File: config.mk
export PLATFORM = asap7
export DESIGN_NAME = register_file_flat
export DESIGN_NICKNAME = d
export VERILOG_FILES = /design/src/rtl/register_file_pkg.sv /design/src/rtl/register_file_if.sv /design/src/rtl/register16.sv /design/src/rtl/register_file.sv /design/src/flat_wrapper.sv
export SDC_FILE = /design/constraint.sdc
export NUM_CORES = 1
export LEC_CHECK = 0
export BUFFER_PORTS_ARGS = -buffer_cell BUFx2_ASAP7_75t_R
export CORE_AREA = 0.8 0.8 25.7 18.5
export CORNER = TC
export CTS_CLUSTER_DIAMETER = 30
export DETAILED_ROUTE_END_ITERATION = 16
export DIE_AREA = 0 0 26.5 19.3
export GPL_TIMING_DRIVEN = 0
export PLACE_DENSITY = 0.76
export SLEW_MARGIN = 20
export SYNTH_ARGS = -nofsm -noshare
export SYNTH_HDL_FRONTEND = slang
export SYNTH_SLANG_ARGS = --single-unit
File: constraint.sdc
# times in ps, capacitances in fF
create_clock -name clk -period 320 [get_ports clk]
set_clock_uncertainty 5 [all_clocks]
set_input_delay 80 -clock clk [delete_from_list [all_inputs] [get_ports clk]]
set_output_delay 80 -clock clk [all_outputs]
set_load 0.5 [all_outputs]
File: src/rtl/register_file_pkg.sv
// Shared constants and types for the 16 x 16-bit register file.
//   DATA_W    : register width in bits
//   NUM_REGS  : number of architectural registers (R0 is hard-wired zero)
//   ADDR_W    : register index width
//   reg_idx_t : register index type
package register_file_pkg;
  localparam int DATA_W   = 16;
  localparam int NUM_REGS = 16;
  localparam int ADDR_W   = 4;

  typedef logic [ADDR_W-1:0] reg_idx_t;
  typedef logic [DATA_W-1:0] reg_data_t;
endpackage

File: src/rtl/register_file_if.sv
// Decode/execute-side bus of the register file.
//   SrcReg1/SrcReg2   : read-port indices
//   DstReg/WriteReg   : write index and write enable
//   DstData           : write data
//   SrcData1/SrcData2 : combinational read data
// master = decode stage driving the file, slave = the register file itself.
interface register_file_if;
  import register_file_pkg::*;

  reg_idx_t  SrcReg1;
  reg_idx_t  SrcReg2;
  reg_idx_t  DstReg;
  logic      WriteReg;
  reg_data_t DstData;
  reg_data_t SrcData1;
  reg_data_t SrcData2;

  modport master (
    output SrcReg1, SrcReg2, DstReg, WriteReg, DstData,
    input  SrcData1, SrcData2
  );

  modport slave (
    input  SrcReg1, SrcReg2, DstReg, WriteReg, DstData,
    output SrcData1, SrcData2
  );
endinterface

File: src/rtl/register16.sv
// Single 16-bit storage register with synchronous clear and write enable.
//   clk : rising-edge clock
//   rst : synchronous active-high clear (wins over we)
//   we  : load d on the next rising edge
//   d   : write data
//   q   : stored value
module register16
  import register_file_pkg::*;
(
  input  logic      clk,
  input  logic      rst,
  input  logic      we,
  input  reg_data_t d,
  output reg_data_t q
);

  reg_data_t data_d;
  reg_data_t data_q;

  always_comb begin
    data_d = data_q;
    if (we) begin
      data_d = d;
    end
  end

  always_ff @(posedge clk) begin
    if (rst) begin
      data_q <= '0;
    end else begin
      data_q <= data_d;
    end
  end

  assign q = data_q;

endmodule

File: src/rtl/register_file.sv
// Sixteen-entry, 16-bit register file: two combinational read ports, one
// synchronous write port, R0 hard-wired to zero, write-to-read bypass.
//   clk : rising-edge clock
//   rst : synchronous active-high reset, clears R1..R15
//   rf  : register_file_if.slave bus (indices, write enable/data, read data)
module register_file
  import register_file_pkg::*;
(
  input  logic            clk,
  input  logic            rst,
  register_file_if.slave  rf
);

  reg_data_t            reg_q [NUM_REGS];
  logic [NUM_REGS-1:1]  we_vec;
  logic                 wr_live;

  // R0 has no storage; the write decoder never enables it.
  assign reg_q[0] = '0;

  // A write is only "live" for bypass purposes when it will actually commit.
  assign wr_live = rf.WriteReg && !rst && (rf.DstReg != '0);

  for (genvar i = 1; i < NUM_REGS; i++) begin : g_regs
    assign we_vec[i] = rf.WriteReg && (rf.DstReg == reg_idx_t'(i));

    register16 u_reg (
      .clk (clk),
      .rst (rst),
      .we  (we_vec[i]),
      .d   (rf.DstData),
      .q   (reg_q[i])
    );
  end

  // Bypass presents the in-flight write before the edge so the output does
  // not change when the stored value takes over after the edge.
  always_comb begin
    rf.SrcData1 = reg_q[rf.SrcReg1];
    if (wr_live && (rf.DstReg == rf.SrcReg1)) begin
      rf.SrcData1 = rf.DstData;
    end
  end

  always_comb begin
    rf.SrcData2 = reg_q[rf.SrcReg2];
    if (wr_live && (rf.DstReg == rf.SrcReg2)) begin
      rf.SrcData2 = rf.DstData;
    end
  end

endmodule

File: src/flat_wrapper.sv
// flat-port wrapper written by rule: the top's interface ports become plain ports
module register_file_flat import register_file_pkg::*;
  (clk, rst, rf_SrcReg1, rf_SrcReg2, rf_DstReg, rf_WriteReg, rf_DstData, rf_SrcData1, rf_SrcData2);
  register_file_if rf_i ();
  input  logic clk;
  input  logic rst;
  input wire logic [$bits(rf_i.SrcReg1)-1:0] rf_SrcReg1;
  input wire logic [$bits(rf_i.SrcReg2)-1:0] rf_SrcReg2;
  input wire logic [$bits(rf_i.DstReg)-1:0] rf_DstReg;
  input wire logic [$bits(rf_i.WriteReg)-1:0] rf_WriteReg;
  input wire logic [$bits(rf_i.DstData)-1:0] rf_DstData;
  output wire logic [$bits(rf_i.SrcData1)-1:0] rf_SrcData1;
  output wire logic [$bits(rf_i.SrcData2)-1:0] rf_SrcData2;
  assign rf_i.SrcReg1 = rf_SrcReg1;
  assign rf_i.SrcReg2 = rf_SrcReg2;
  assign rf_i.DstReg = rf_DstReg;
  assign rf_i.WriteReg = rf_WriteReg;
  assign rf_i.DstData = rf_DstData;
  assign rf_SrcData1 = rf_i.SrcData1;
  assign rf_SrcData2 = rf_i.SrcData2;
  register_file u_core (.clk(clk), .rst(rst), .rf(rf_i));
endmodule
==> results.txt, run 1 <==
r2r startpoint - u_core.g_regs[13].u_reg.q[7]
portion of the clock cycle consumed by the worst path in the final layout - 130%
count of vias placed by the detailed router - 19200
internal reg-to-reg setup slack - 150 ps
worst hold start - rf_DstData[0]
Initial Utilization - 49.3%
delay contributed by the slowest stage of the critical path - 59 ps
destination of the worst hold path - u_core.g_regs[15].u_reg.q[0]
clock slew seen by the registers of the worst setup and hold paths - 20 ps
worst skew pair latency - 82 ps
share of synthesized area occupied by flip-flops and latches - 32.6%
run status - finished with violations
sequence of cells on the critical path - NAND2x1 -> OA211x2 -> OR3x1 -> OA211x2 -> OA22x2 -> BUFx3
Register-to-Register Path Depth - 5
maximum resistive drop on vdd - 3890 µV
combined area of all synthesized cells - 215 µm²
maximum root-to-sink buffer count - 3
most frequent cells in the layout - 320 x OA211x2_ASAP7_75t_R, 279 x NAND2x1_ASAP7_75t_R, 240 x DFFHQNx1_ASAP7_75t_R
total power divided by cell area - 8580 nW/µm²
critical path capture point type - output port
cell area after layout - 243 µm²
most common library cell in the layout ignoring fill and taps - OA211x2_ASAP7_75t_R
setup repair after global routing missed its margin - true
die extent in y - 19.3 µm
WL final - 7240 µm
horizontal die dimension - 26.5 µm
Ys Warns - 1
global-route usage over all layers - 16.5%
vias per cell - 9.34
average detailed-routed wire length per instance - 3.52 µm
TritonCTS clock tree - done
Post-Place Worst Slack - -114 ps
core region area - 436 µm²
busiest layer in global routing - M2
Post-Synthesis Mean Instance Area - 0.123 µm²
number of cells traversed by the worst hold path - 2
max cap viols - 0
start-to-end type of the worst setup path - flip-flop to output port
I/O pin count - 63
hold crit path type - input port to flip-flop
pin count of the biggest net entering global routing - 26
Top FF cell, synth - DFFHQNx1_ASAP7_75t_R
Mapped Cells - 1740
relative slew slack - 78.9%
nets@finish - 1948
remaining antenna violation count - 0
Power Total - 2.09 mW
Iter 0 DRT Violations - 650
Least-Margin Pin Slew - 67.4 ps
Area growth, synth to finish - 13.2%
DIE AREA - 511 µm²
Critical Path Source Type - flip-flop
required time of the critical path - 235 ps
residual DRC count - 0
diode count - 0
number of synthesized register bits - 240
most repeated library cell on the critical path - OA211x2_ASAP7_75t_R
leakage power - 240 nW
Max H-tree Level - 1
final critical path time including I/O delays and setup - 416 ps
placed cell areas - 226 µm²
Rows - 65
violated checks - setup timing
final worst slack - -96.2 ps
number of nets produced by synthesis - 1771
first-pass GRT wire length - 10000 µm
arrival time of data at the critical path endpoint - 331 ps
Cell Count Post-Placement - 1923
Max Fanout on Critical Path - 2
global routing usage on M3 - 29.4%
GR Layer Usage M2 - 39.7%
final setup violation count - 32
global placer's final weighted congestion - 0.723
number of buffers inserted during clock tree synthesis - 14
library cell contributing the largest single delay on the critical path - DFFHQNx1_ASAP7_75t_R
half-perimeter wire length after placement - 5330 µm
worst-case hold slack - 40.9 ps
number of hold buffers added after cts - 0
GR Util M4 - 9.03%
number of global-route vias before repair - 16100
number of sinks handled by clock tree synthesis - 240
Hold Vio Cnt, Final - 0
Max Fclk - 2.40 GHz
Final Instance Count excl. Fillers - 2055
first-pass iteration count of the detailed router - 5
total of buffers placed on input and output ports - 53
fraction of final layout cells sized beyond drive strength 1 - 47.5%
proportion of register bits with asynchronous set or reset after synthesis - 0%
pins over their slew limit - 0
number of distinct standard cells referenced by the synthesized netlist - 29
Congestion Overflow GR - 0
max reg flops - 240
cell at the root of the clock tree - BUFx8_ASAP7_75t_R
worst r2r dst - u_core.g_regs[13].u_reg.q[7]
-- kinds of logic after synthesis --
family	Yosys count	share of synthesized area [%]
AO/OA/AOI/OAI	720	37.7
XOR/XNOR	8	0.597
AND/OR/NAND/NOR	469	19.4
flip-flops	240	32.6
buffers and inverters	303	9.70
-- Yosys cell counts, types with 32 or more instances --
master	instances	share of area [%]
OA211x2_ASAP7_75t_R	320	17
NAND2x1_ASAP7_75t_R	282	11
DFFHQNx1_ASAP7_75t_R	240	33
AO21x1_ASAP7_75t_R	192	7.8
BUFx2_ASAP7_75t_R	132	4.5
INVx1_ASAP7_75t_R	108	2.2
AND2x2_ASAP7_75t_R	103	4.2
BUFx3_ASAP7_75t_R	51	2.1
AO221x1_ASAP7_75t_R	48	3.3
NOR2x1_ASAP7_75t_R	48	2.0
OA21x2_ASAP7_75t_R	48	2.3
AO32x1_ASAP7_75t_R	32	1.7
AOI22x1_ASAP7_75t_R	32	2.2
OA22x2_ASAP7_75t_R	32	2.2
-- power breakdown --
part / switching, mW / leakage, nW / internal (mW)
clock network: 0.325 / 8.66 / 0.359
registers: 0.0155 / 52.8 / 0.916
logic: 0.244 / 178 / 0.227
-- final cells by class --
| type | count | area [µm²] |
|---|---|---|
| fillers | 2186 | 193 |
| inverters | 110 | 4.94 |
| repair buffers | 161 | 14.1 |
| clock inverters | 3 | 0.262 |
| well taps | 130 | 3.79 |
| clock buffers | 21 | 5.44 |
| plain buffers | 193 | 19.9 |
| flip-flops and latches | 240 | 70.0 |
| multi-input cells | 1197 | 125 |
-- worst max-delay path, delay by kind of cell (launching register included) --
kind	cells	cell delay, ps
AO/OA/AOI/OAI	3	112
flip-flops	1	59
AND/OR/NAND/NOR	2	56
buffers and inverters	1	18
-- routing by layer --
| layer | share of wire (%) | wire length (µm) | vias to the layer above |
|---|---|---|---|
| M1 | - | - | 6585 |
| M2 | 33 | 2410 | 10300 |
| M3 | 42 | 3040 | 2081 |
| M4 | 21 | 1540 | 220 |
| M5 | 2.3 | 163 | 37 |
| M6 | 0.82 | 59 | 4 |
| M7 | 0.19 | 14 | - |
-- through the flow --
| step | setup TNS, ps | util (%) |
|---|---|---|
| 6_report | -2411 | 55.8 |
| 5_1_grt | -2531 | 55.8 |
| 4_1_cts | -2291 | 55.4 |
| 3_5_place_dp | -2711 | 51.9 |
| 3_3_place_gp | -2686 | 51.9 |
| 2_1_floorplan | -353 | - |
-- worst max-delay path by stage --
stage,from,end,slack (ps)
2_1_floorplan,rf_SrcReg2[0],rf_SrcData2[10],-14
3_3_place_gp,rf_SrcReg2[1],rf_SrcData2[7],-113
3_5_place_dp,rf_SrcReg2[1],rf_SrcData2[7],-114
4_1_cts,u_core.g_regs[13].u_reg.q[6],rf_SrcData2[6],-88
5_1_grt,u_core.g_regs[13].u_reg.q[5],rf_SrcData2[5],-98
6_report,u_core.g_regs[9].u_reg.q[6],rf_SrcData2[6],-96
-- timing repair --
action                                  CTS  global route
endpoints found under the setup margin   32            32
gates resized for setup                  72             7
setup buffers                            90            15
pin swaps                               161            61
gates cloned                              4             0
Power figures use the tool's default switching activity.
==> run 2, diff against run 1 <==
--- a/constraint.sdc
+++ b/constraint.sdc
@@ -5,2 +5,2 @@
 set_output_delay 80 -clock clk [all_outputs]
-set_load 0.5 [all_outputs]
+set_load 5 [all_outputs]
==> run 2 against run 1 <==
The run still ends with setup timing unresolved; fmax fell by 0.94%; combinational power increased by 9.1%; worst setup slack got worse by 3.9 ps; core utilization increased by 0.50 points; non-clock buffer count unchanged; highest routed layer unchanged.
==> results.txt, run 2 (same netlist as run 1, synthesis figures left out) <==
hold crit path type - input port to flip-flop
WL final - 7110 µm
TritonCTS clock tree - done
Area growth, synth to finish - 14.2%
start-to-end type of the worst setup path - input port to output port
end of the critical path - rf_SrcData2[9]
nets@finish - 1948
die extent in y - 19.3 µm
worst r2r dst - u_core.g_regs[9].u_reg.q[6]
run status - finished with violations
Max H-tree Level - 1
clock slew seen by the registers of the worst setup and hold paths - 27 ps
residual DRC count - 0
cell area after layout - 245 µm²
Seq. cell area - 70.0 µm²
Max Fclk - 2.38 GHz
maximum root-to-sink buffer count - 3
average detailed-routed wire length per instance - 3.46 µm
Initial Utilization - 49.3%
number of sinks handled by clock tree synthesis - 240
remaining antenna violation count - 0
final worst slack - -100 ps
Register-to-Register Path Depth - 4
Congestion Overflow GR - 0
count of vias placed by the detailed router - 19300
number of buffers inserted during clock tree synthesis - 14
Max Fanout on Critical Path - 10
global placer's final weighted congestion - 0.745
final critical path time including I/O delays and setup - 420 ps
diode count - 0
Critical Path Source Type - input port
Iter 0 DRT Violations - 772
internal reg-to-reg setup slack - 161 ps
area of combinational cells with multiple inputs - 125 µm²
Layout fillers - 2207
final setup violation count - 32
arrival time of data at the critical path endpoint - 335 ps
first-pass iteration count of the detailed router - 4
violated checks - setup timing
maximum resistive drop on vdd - 3840 µV
required time of the critical path - 235 ps
Power Total - 2.15 mW
relative slew slack - 76.3%
pins over their slew limit - 0
first-pass GRT wire length - 9930 µm
leakage power - 244 nW
Hold Vio Cnt, Final - 0
DIE AREA - 511 µm²
Rows - 65
post-layout utilization of the core - 56.3%
half-perimeter wire length after placement - 5280 µm
global-route usage over all layers - 16.2%
vias per cell - 9.37
I/O pin count - 63
total power divided by cell area - 8790 nW/µm²
horizontal die dimension - 26.5 µm
setup repair after global routing missed its margin - true
cell at the root of the clock tree - BUFx8_ASAP7_75t_R
Least-Margin Pin Slew - 75.7 ps
placed cell areas - 226 µm²
pin count of the biggest net entering global routing - 27
fraction of final layout cells sized beyond drive strength 1 - 47.9%
worst-case hold slack - 36.0 ps
worst skew pair latency - 84 ps
max cap viols - 0
r2r startpoint - u_core.g_regs[9].u_reg.q[6]
number of global-route vias before repair - 15900
total of buffers placed on input and output ports - 53
most frequent cells in the layout - 320 x OA211x2_ASAP7_75t_R, 279 x NAND2x1_ASAP7_75t_R, 240 x DFFHQNx1_ASAP7_75t_R
portion of the clock cycle consumed by the worst path in the final layout - 131%
worst setup path startpoint - rf_SrcReg2[1]
critical path capture point type - output port
core region area - 436 µm²
most common library cell in the layout ignoring fill and taps - OA211x2_ASAP7_75t_R
max reg flops - 240
==> run 2: cell types whose count changed in the layout (fill, tap and decap cells not counted), moves of 3 or more <==
| cell | delta |
|---|---|
| BUFx2_ASAP7_75t_R | +3 |
| BUFx3_ASAP7_75t_R | -30 |
| BUFx4f_ASAP7_75t_R | -3 |
| BUFx6f_ASAP7_75t_R | +28 |
| INVx1_ASAP7_75t_R | -9 |
| INVx2_ASAP7_75t_R | +9 |
==> run 2: worst max-delay path: stages <==
cell,delay (ps)
BUFx2_ASAP7_75t_R,22
BUFx6f_ASAP7_75t_R,28
BUFx6f_ASAP7_75t_R,26
BUFx4f_ASAP7_75t_R,28
OR3x1_ASAP7_75t_R,45
OA211x2_ASAP7_75t_R,45
OA22x2_ASAP7_75t_R,29
BUFx6f_ASAP7_75t_R,21
==> run 2: routing by layer <==
| layer | part of all wire [%] | GRT usage (%) | routed length [µm] |
|---|---|---|---|
| M3 | 41 | 27.6 | 2930 |
| M2 | 34 | 40.3 | 2410 |
| M7 | 0.20 | 0.314 | 14 |
| M5 | 2.8 | 2.59 | 199 |
| M6 | 0.24 | 0 | 17 |
| M4 | 22 | 9.07 | 1540 |
==> run 2: how the worst min path moves through the flow <==
stage | depth (start not counted) | slack [ps] | to | from
floorplan | 2 | 76 | u_core.g_regs[8].u_reg.q[0] | u_core.g_regs[8].u_reg.q[0]
global placement | 2 | 78 | u_core.g_regs[2].u_reg.q[2] | u_core.g_regs[2].u_reg.q[2]
detailed placement | 2 | 77 | u_core.g_regs[2].u_reg.q[2] | u_core.g_regs[2].u_reg.q[2]
CTS | 2 | 37 | u_core.g_regs[2].u_reg.q[0] | rf_DstData[0]
global route | 2 | 37 | u_core.g_regs[1].u_reg.q[15] | rf_DstData[15]
finish | 2 | 36 | u_core.g_regs[1].u_reg.q[6] | rf_DstData[6]
==> run 2: where the power goes <==
| part | internal (mW) | switching, mW |
|---|---|---|
| clock network | 0.382 | 0.328 |
| logic | 0.242 | 0.272 |
| registers | 0.915 | 0.0158 |
| total | 1.54 | 0.616 |
==> run 2: final cells by class <==
cell class	instances	area share (%)
Multi-Input combinational cell	1197	50.8
Inverter	110	2.07
Clock buffer	21	2.33
Clock inverter	3	0.119
Tap cell	130	1.55
Sequential cell	240	28.5
Buffer	193	8.06
Timing Repair Buffer	161	6.50
==> run 2: what timing repair did <==
action / CTS / global route
hold buffers: 0 / 0
cloned: 3 / 0
resized for setup: 139 / 5
endpoints found under the setup margin: 32 / 32
setup buffers: 83 / 22
pin swaps: 137 / 33
endpoints found under the hold margin: 0 / 0
==> run 2: stage by stage <==
step / setup WS, ps / std cells / TNS [ps]
floorplan: -25.2 / 1740 / -687
CTS: -92.7 / 2033 / -2444
global route: -101 / 2055 / -2674
global placement: -116 / 1923 / -2866
detailed placement: -117 / 1923 / -2876
finish: -100 / 2055 / -2591
==> run 3, diff against run 2 <==
Settings changed: BUFFER_PORTS_ARGS -buffer_cell BUFx2_ASAP7_75t_R to default, DONT_BUFFER_PORTS from default to 1, PLACE_DENSITY 0.76 to 0.75.
==> run 3 against run 2 <==
The flow still finishes with violations (setup timing); worst setup slack better by 7.7 ps; final area decreased by 3.0%; worst hold slack worse by 31 ps; combinational power is 11% lower; routed wire length about the same; critical endpoint is now rf_SrcData2[7]; largest cell class unchanged.
==> results.txt, run 3 (same netlist as run 1, synthesis figures left out) <==
switching share of total power - 29.3%
pin count of the biggest net entering global routing - 27
Max Fclk - 2.42 GHz
Max H-tree Level - 1
run status - finished with violations
cell area after layout - 238 µm²
internal reg-to-reg setup slack - 149 ps
total of buffers placed on input and output ports - 0
final critical path time including I/O delays and setup - 412 ps
Final Instance Count excl. Fillers - 2000
WL final - 7120 µm
I/O pin count - 63
count of vias placed by the detailed router - 19100
worst hold start - rf_DstData[6]
Flop pwr share - 45.4%
final setup violation count - 32
max cap viols - 0
Cell Count Post-Placement - 1870
r2r startpoint - u_core.g_regs[13].u_reg.q[10]
average detailed-routed wire length per instance - 3.56 µm
sequence of cells on the critical path - NAND2x1 -> OA211x2 -> OR3x1 -> OA211x2 -> OA22x2
maximum root-to-sink buffer count - 3
Iter 0 DRT Violations - 684
most frequent cells in the layout - 320 x OA211x2_ASAP7_75t_R, 279 x NAND2x1_ASAP7_75t_R, 240 x DFFHQNx1_ASAP7_75t_R
global placer's final weighted congestion - 0.784
global-route usage over all layers - 16.2%
Area growth, synth to finish - 10.8%
number of hold buffers added after cts - 0
diode count - 0
vias per cell - 9.57
maximum resistive drop on vdd - 4070 µV
pins over their slew limit - 0
clock slew seen by the registers of the worst setup and hold paths - 19 ps
most common library cell in the layout ignoring fill and taps - OA211x2_ASAP7_75t_R
start-to-end type of the worst setup path - flip-flop to output port
die extent in y - 19.3 µm
number of buffers and inverters on the critical path - 0
switching power - 600 µW
category of cells accounting for the largest share of critical-path delay - compound AO/OA/AOI/OAI gates
critical path capture point type - output port
P_int - 1.45 mW
Hold Vio Cnt, Final - 0
relative slew slack - 78.5%
destination of the worst hold path - u_core.g_regs[2].u_reg.q[6]
placed cell areas - 222 µm²
leakage power - 233 nW
share of power burned in the clock network - 32.3%
number of sinks handled by clock tree synthesis - 240
worst-case hold slack - 5.14 ps
fraction of final layout cells sized beyond drive strength 1 - 46.0%
portion of the clock cycle consumed by the worst path in the final layout - 129%
delay contributed by the slowest stage of the critical path - 61 ps
sum of M3 wire segment lengths after detailed routing - 2920 µm
residual DRC count - 0
core region area - 436 µm²
TritonCTS clock tree - done
horizontal die dimension - 26.5 µm
first-pass iteration count of the detailed router - 4
cell at the root of the clock tree - BUFx8_ASAP7_75t_R
Layout fillers - 2193
library cell contributing the largest single delay on the critical path - DFFHQNx1_ASAP7_75t_R
arrival time of data at the critical path endpoint - 327 ps
half-perimeter wire length after placement - 5330 µm
Initial Utilization - 49.3%
violated checks - setup timing
Rows - 65
number of buffers inserted during clock tree synthesis - 14
Critical Path Source Type - flip-flop
Post-Place Worst Slack - -77.4 ps
DIE AREA - 511 µm²
number of cells traversed by the worst hold path - 1
Max Fanout on Critical Path - 2
Least-Margin Pin Slew - 68.9 ps
remaining antenna violation count - 0
hold crit path type - input port to flip-flop
final worst slack - -92.4 ps
setup repair after global routing missed its margin - true
total power divided by cell area - 8610 nW/µm²
Register-to-Register Path Depth - 5
required time of the critical path - 235 ps
nets@finish - 1893
Power Total - 2.05 mW
WL M4 - 1620 µm
max reg flops - 240
most repeated library cell on the critical path - OA211x2_ASAP7_75t_R
Congestion Overflow GR - 0
number of global-route vias before repair - 15700
first-pass GRT wire length - 9850 µm
worst r2r dst - u_core.g_regs[13].u_reg.q[10]
worst skew pair latency - 83 ps
share of total power in combinational logic - 22.3%
M2 wire length - 2310 µm
## run 3: changes by cell type in the layout (fill, tap and decap cells not counted), moves of 2 or more
cell / previous run / this run
BUFx2_ASAP7_75t_R: 125 / 113
BUFx24_ASAP7_75t_R: 2 / 0
BUFx4f_ASAP7_75t_R: 15 / 8
BUFx6f_ASAP7_75t_R: 54 / 19
CKINVDCx5p33_ASAP7_75t_R: 0 / 2
INVx1_ASAP7_75t_R: 96 / 106
INVx2_ASAP7_75t_R: 12 / 2
NOR2x1_ASAP7_75t_R: 42 / 40
NOR2x2_ASAP7_75t_R: 6 / 8
## run 3: how the worst max path moves through the flow
| stage | start | to | slack (ps) | depth (start not counted) |
|---|---|---|---|---|
| floorplan | rf_SrcReg2[0] | rf_SrcData2[10] | -25 | 7 |
| global placement | rf_SrcReg2[1] | rf_SrcData2[9] | -77 | 6 |
| detailed placement | rf_SrcReg2[1] | rf_SrcData2[9] | -77 | 6 |
| CTS | u_core.g_regs[13].u_reg.q[7] | rf_SrcData2[7] | -89 | 5 |
| global route | u_core.g_regs[9].u_reg.q[9] | rf_SrcData2[9] | -94 | 5 |
| finish | u_core.g_regs[9].u_reg.q[7] | rf_SrcData2[7] | -92 | 5 |
## run 3: layout make-up
type | instances | area (µm²) | share of cell area (%)
Buffer | 193 | 19.3 | 8.11
Inverter | 110 | 4.93 | 2.07
Multi-Input combinational cell | 1197 | 125 | 52.5
Timing Repair Buffer | 106 | 9.27 | 3.90
Clock buffer | 19 | 4.93 | 2.07
Tap cell | 130 | 3.79 | 1.59
Clock inverter | 5 | 0.919 | 0.386
Sequential cell | 240 | 70.0 | 29.4
## run 3: per-layer routing
| metal | share of wire, % | GRT usage, % |
|---|---|---|
| M4 | 23 | 10.8 |
| M3 | 41 | 27.8 |
| M6 | 0.82 | 0.767 |
| M7 | 0.014 | 0 |
| M2 | 32 | 38.1 |
| M5 | 2.9 | 2.56 |
## run 3: timing repair
action                     in CTS  in global routing
cloned                          0                  0
setup buffers                  80                 28
setup endpoints to repair      32                 32
resized for setup              10                  2
pin swaps                     144                 45
## run 3: per-stage QoR
| step | util, % | TNS (ps) |
|---|---|---|
| after CTS | 54.0 | -2043 |
| after detailed placement | 51.0 | -1968 |
| after global routing | 54.6 | -2295 |
| final | 54.6 | -2190 |
| after floorplan | - | -687 |
| after global placement | 51.0 | -1977 |
## run 3: power groups by stage
stage | sequential (mW) | clock [mW] | combinational (mW)
after global placement | 0.966 | 0 | 0.421
final | 0.931 | 0.662 | 0.457
after global routing | 0.931 | 0.681 | 0.463
after CTS | 0.934 | 0.656 | 0.440
after detailed placement | 0.966 | 0 | 0.424
after floorplan | 0.964 | 0 | 0.354
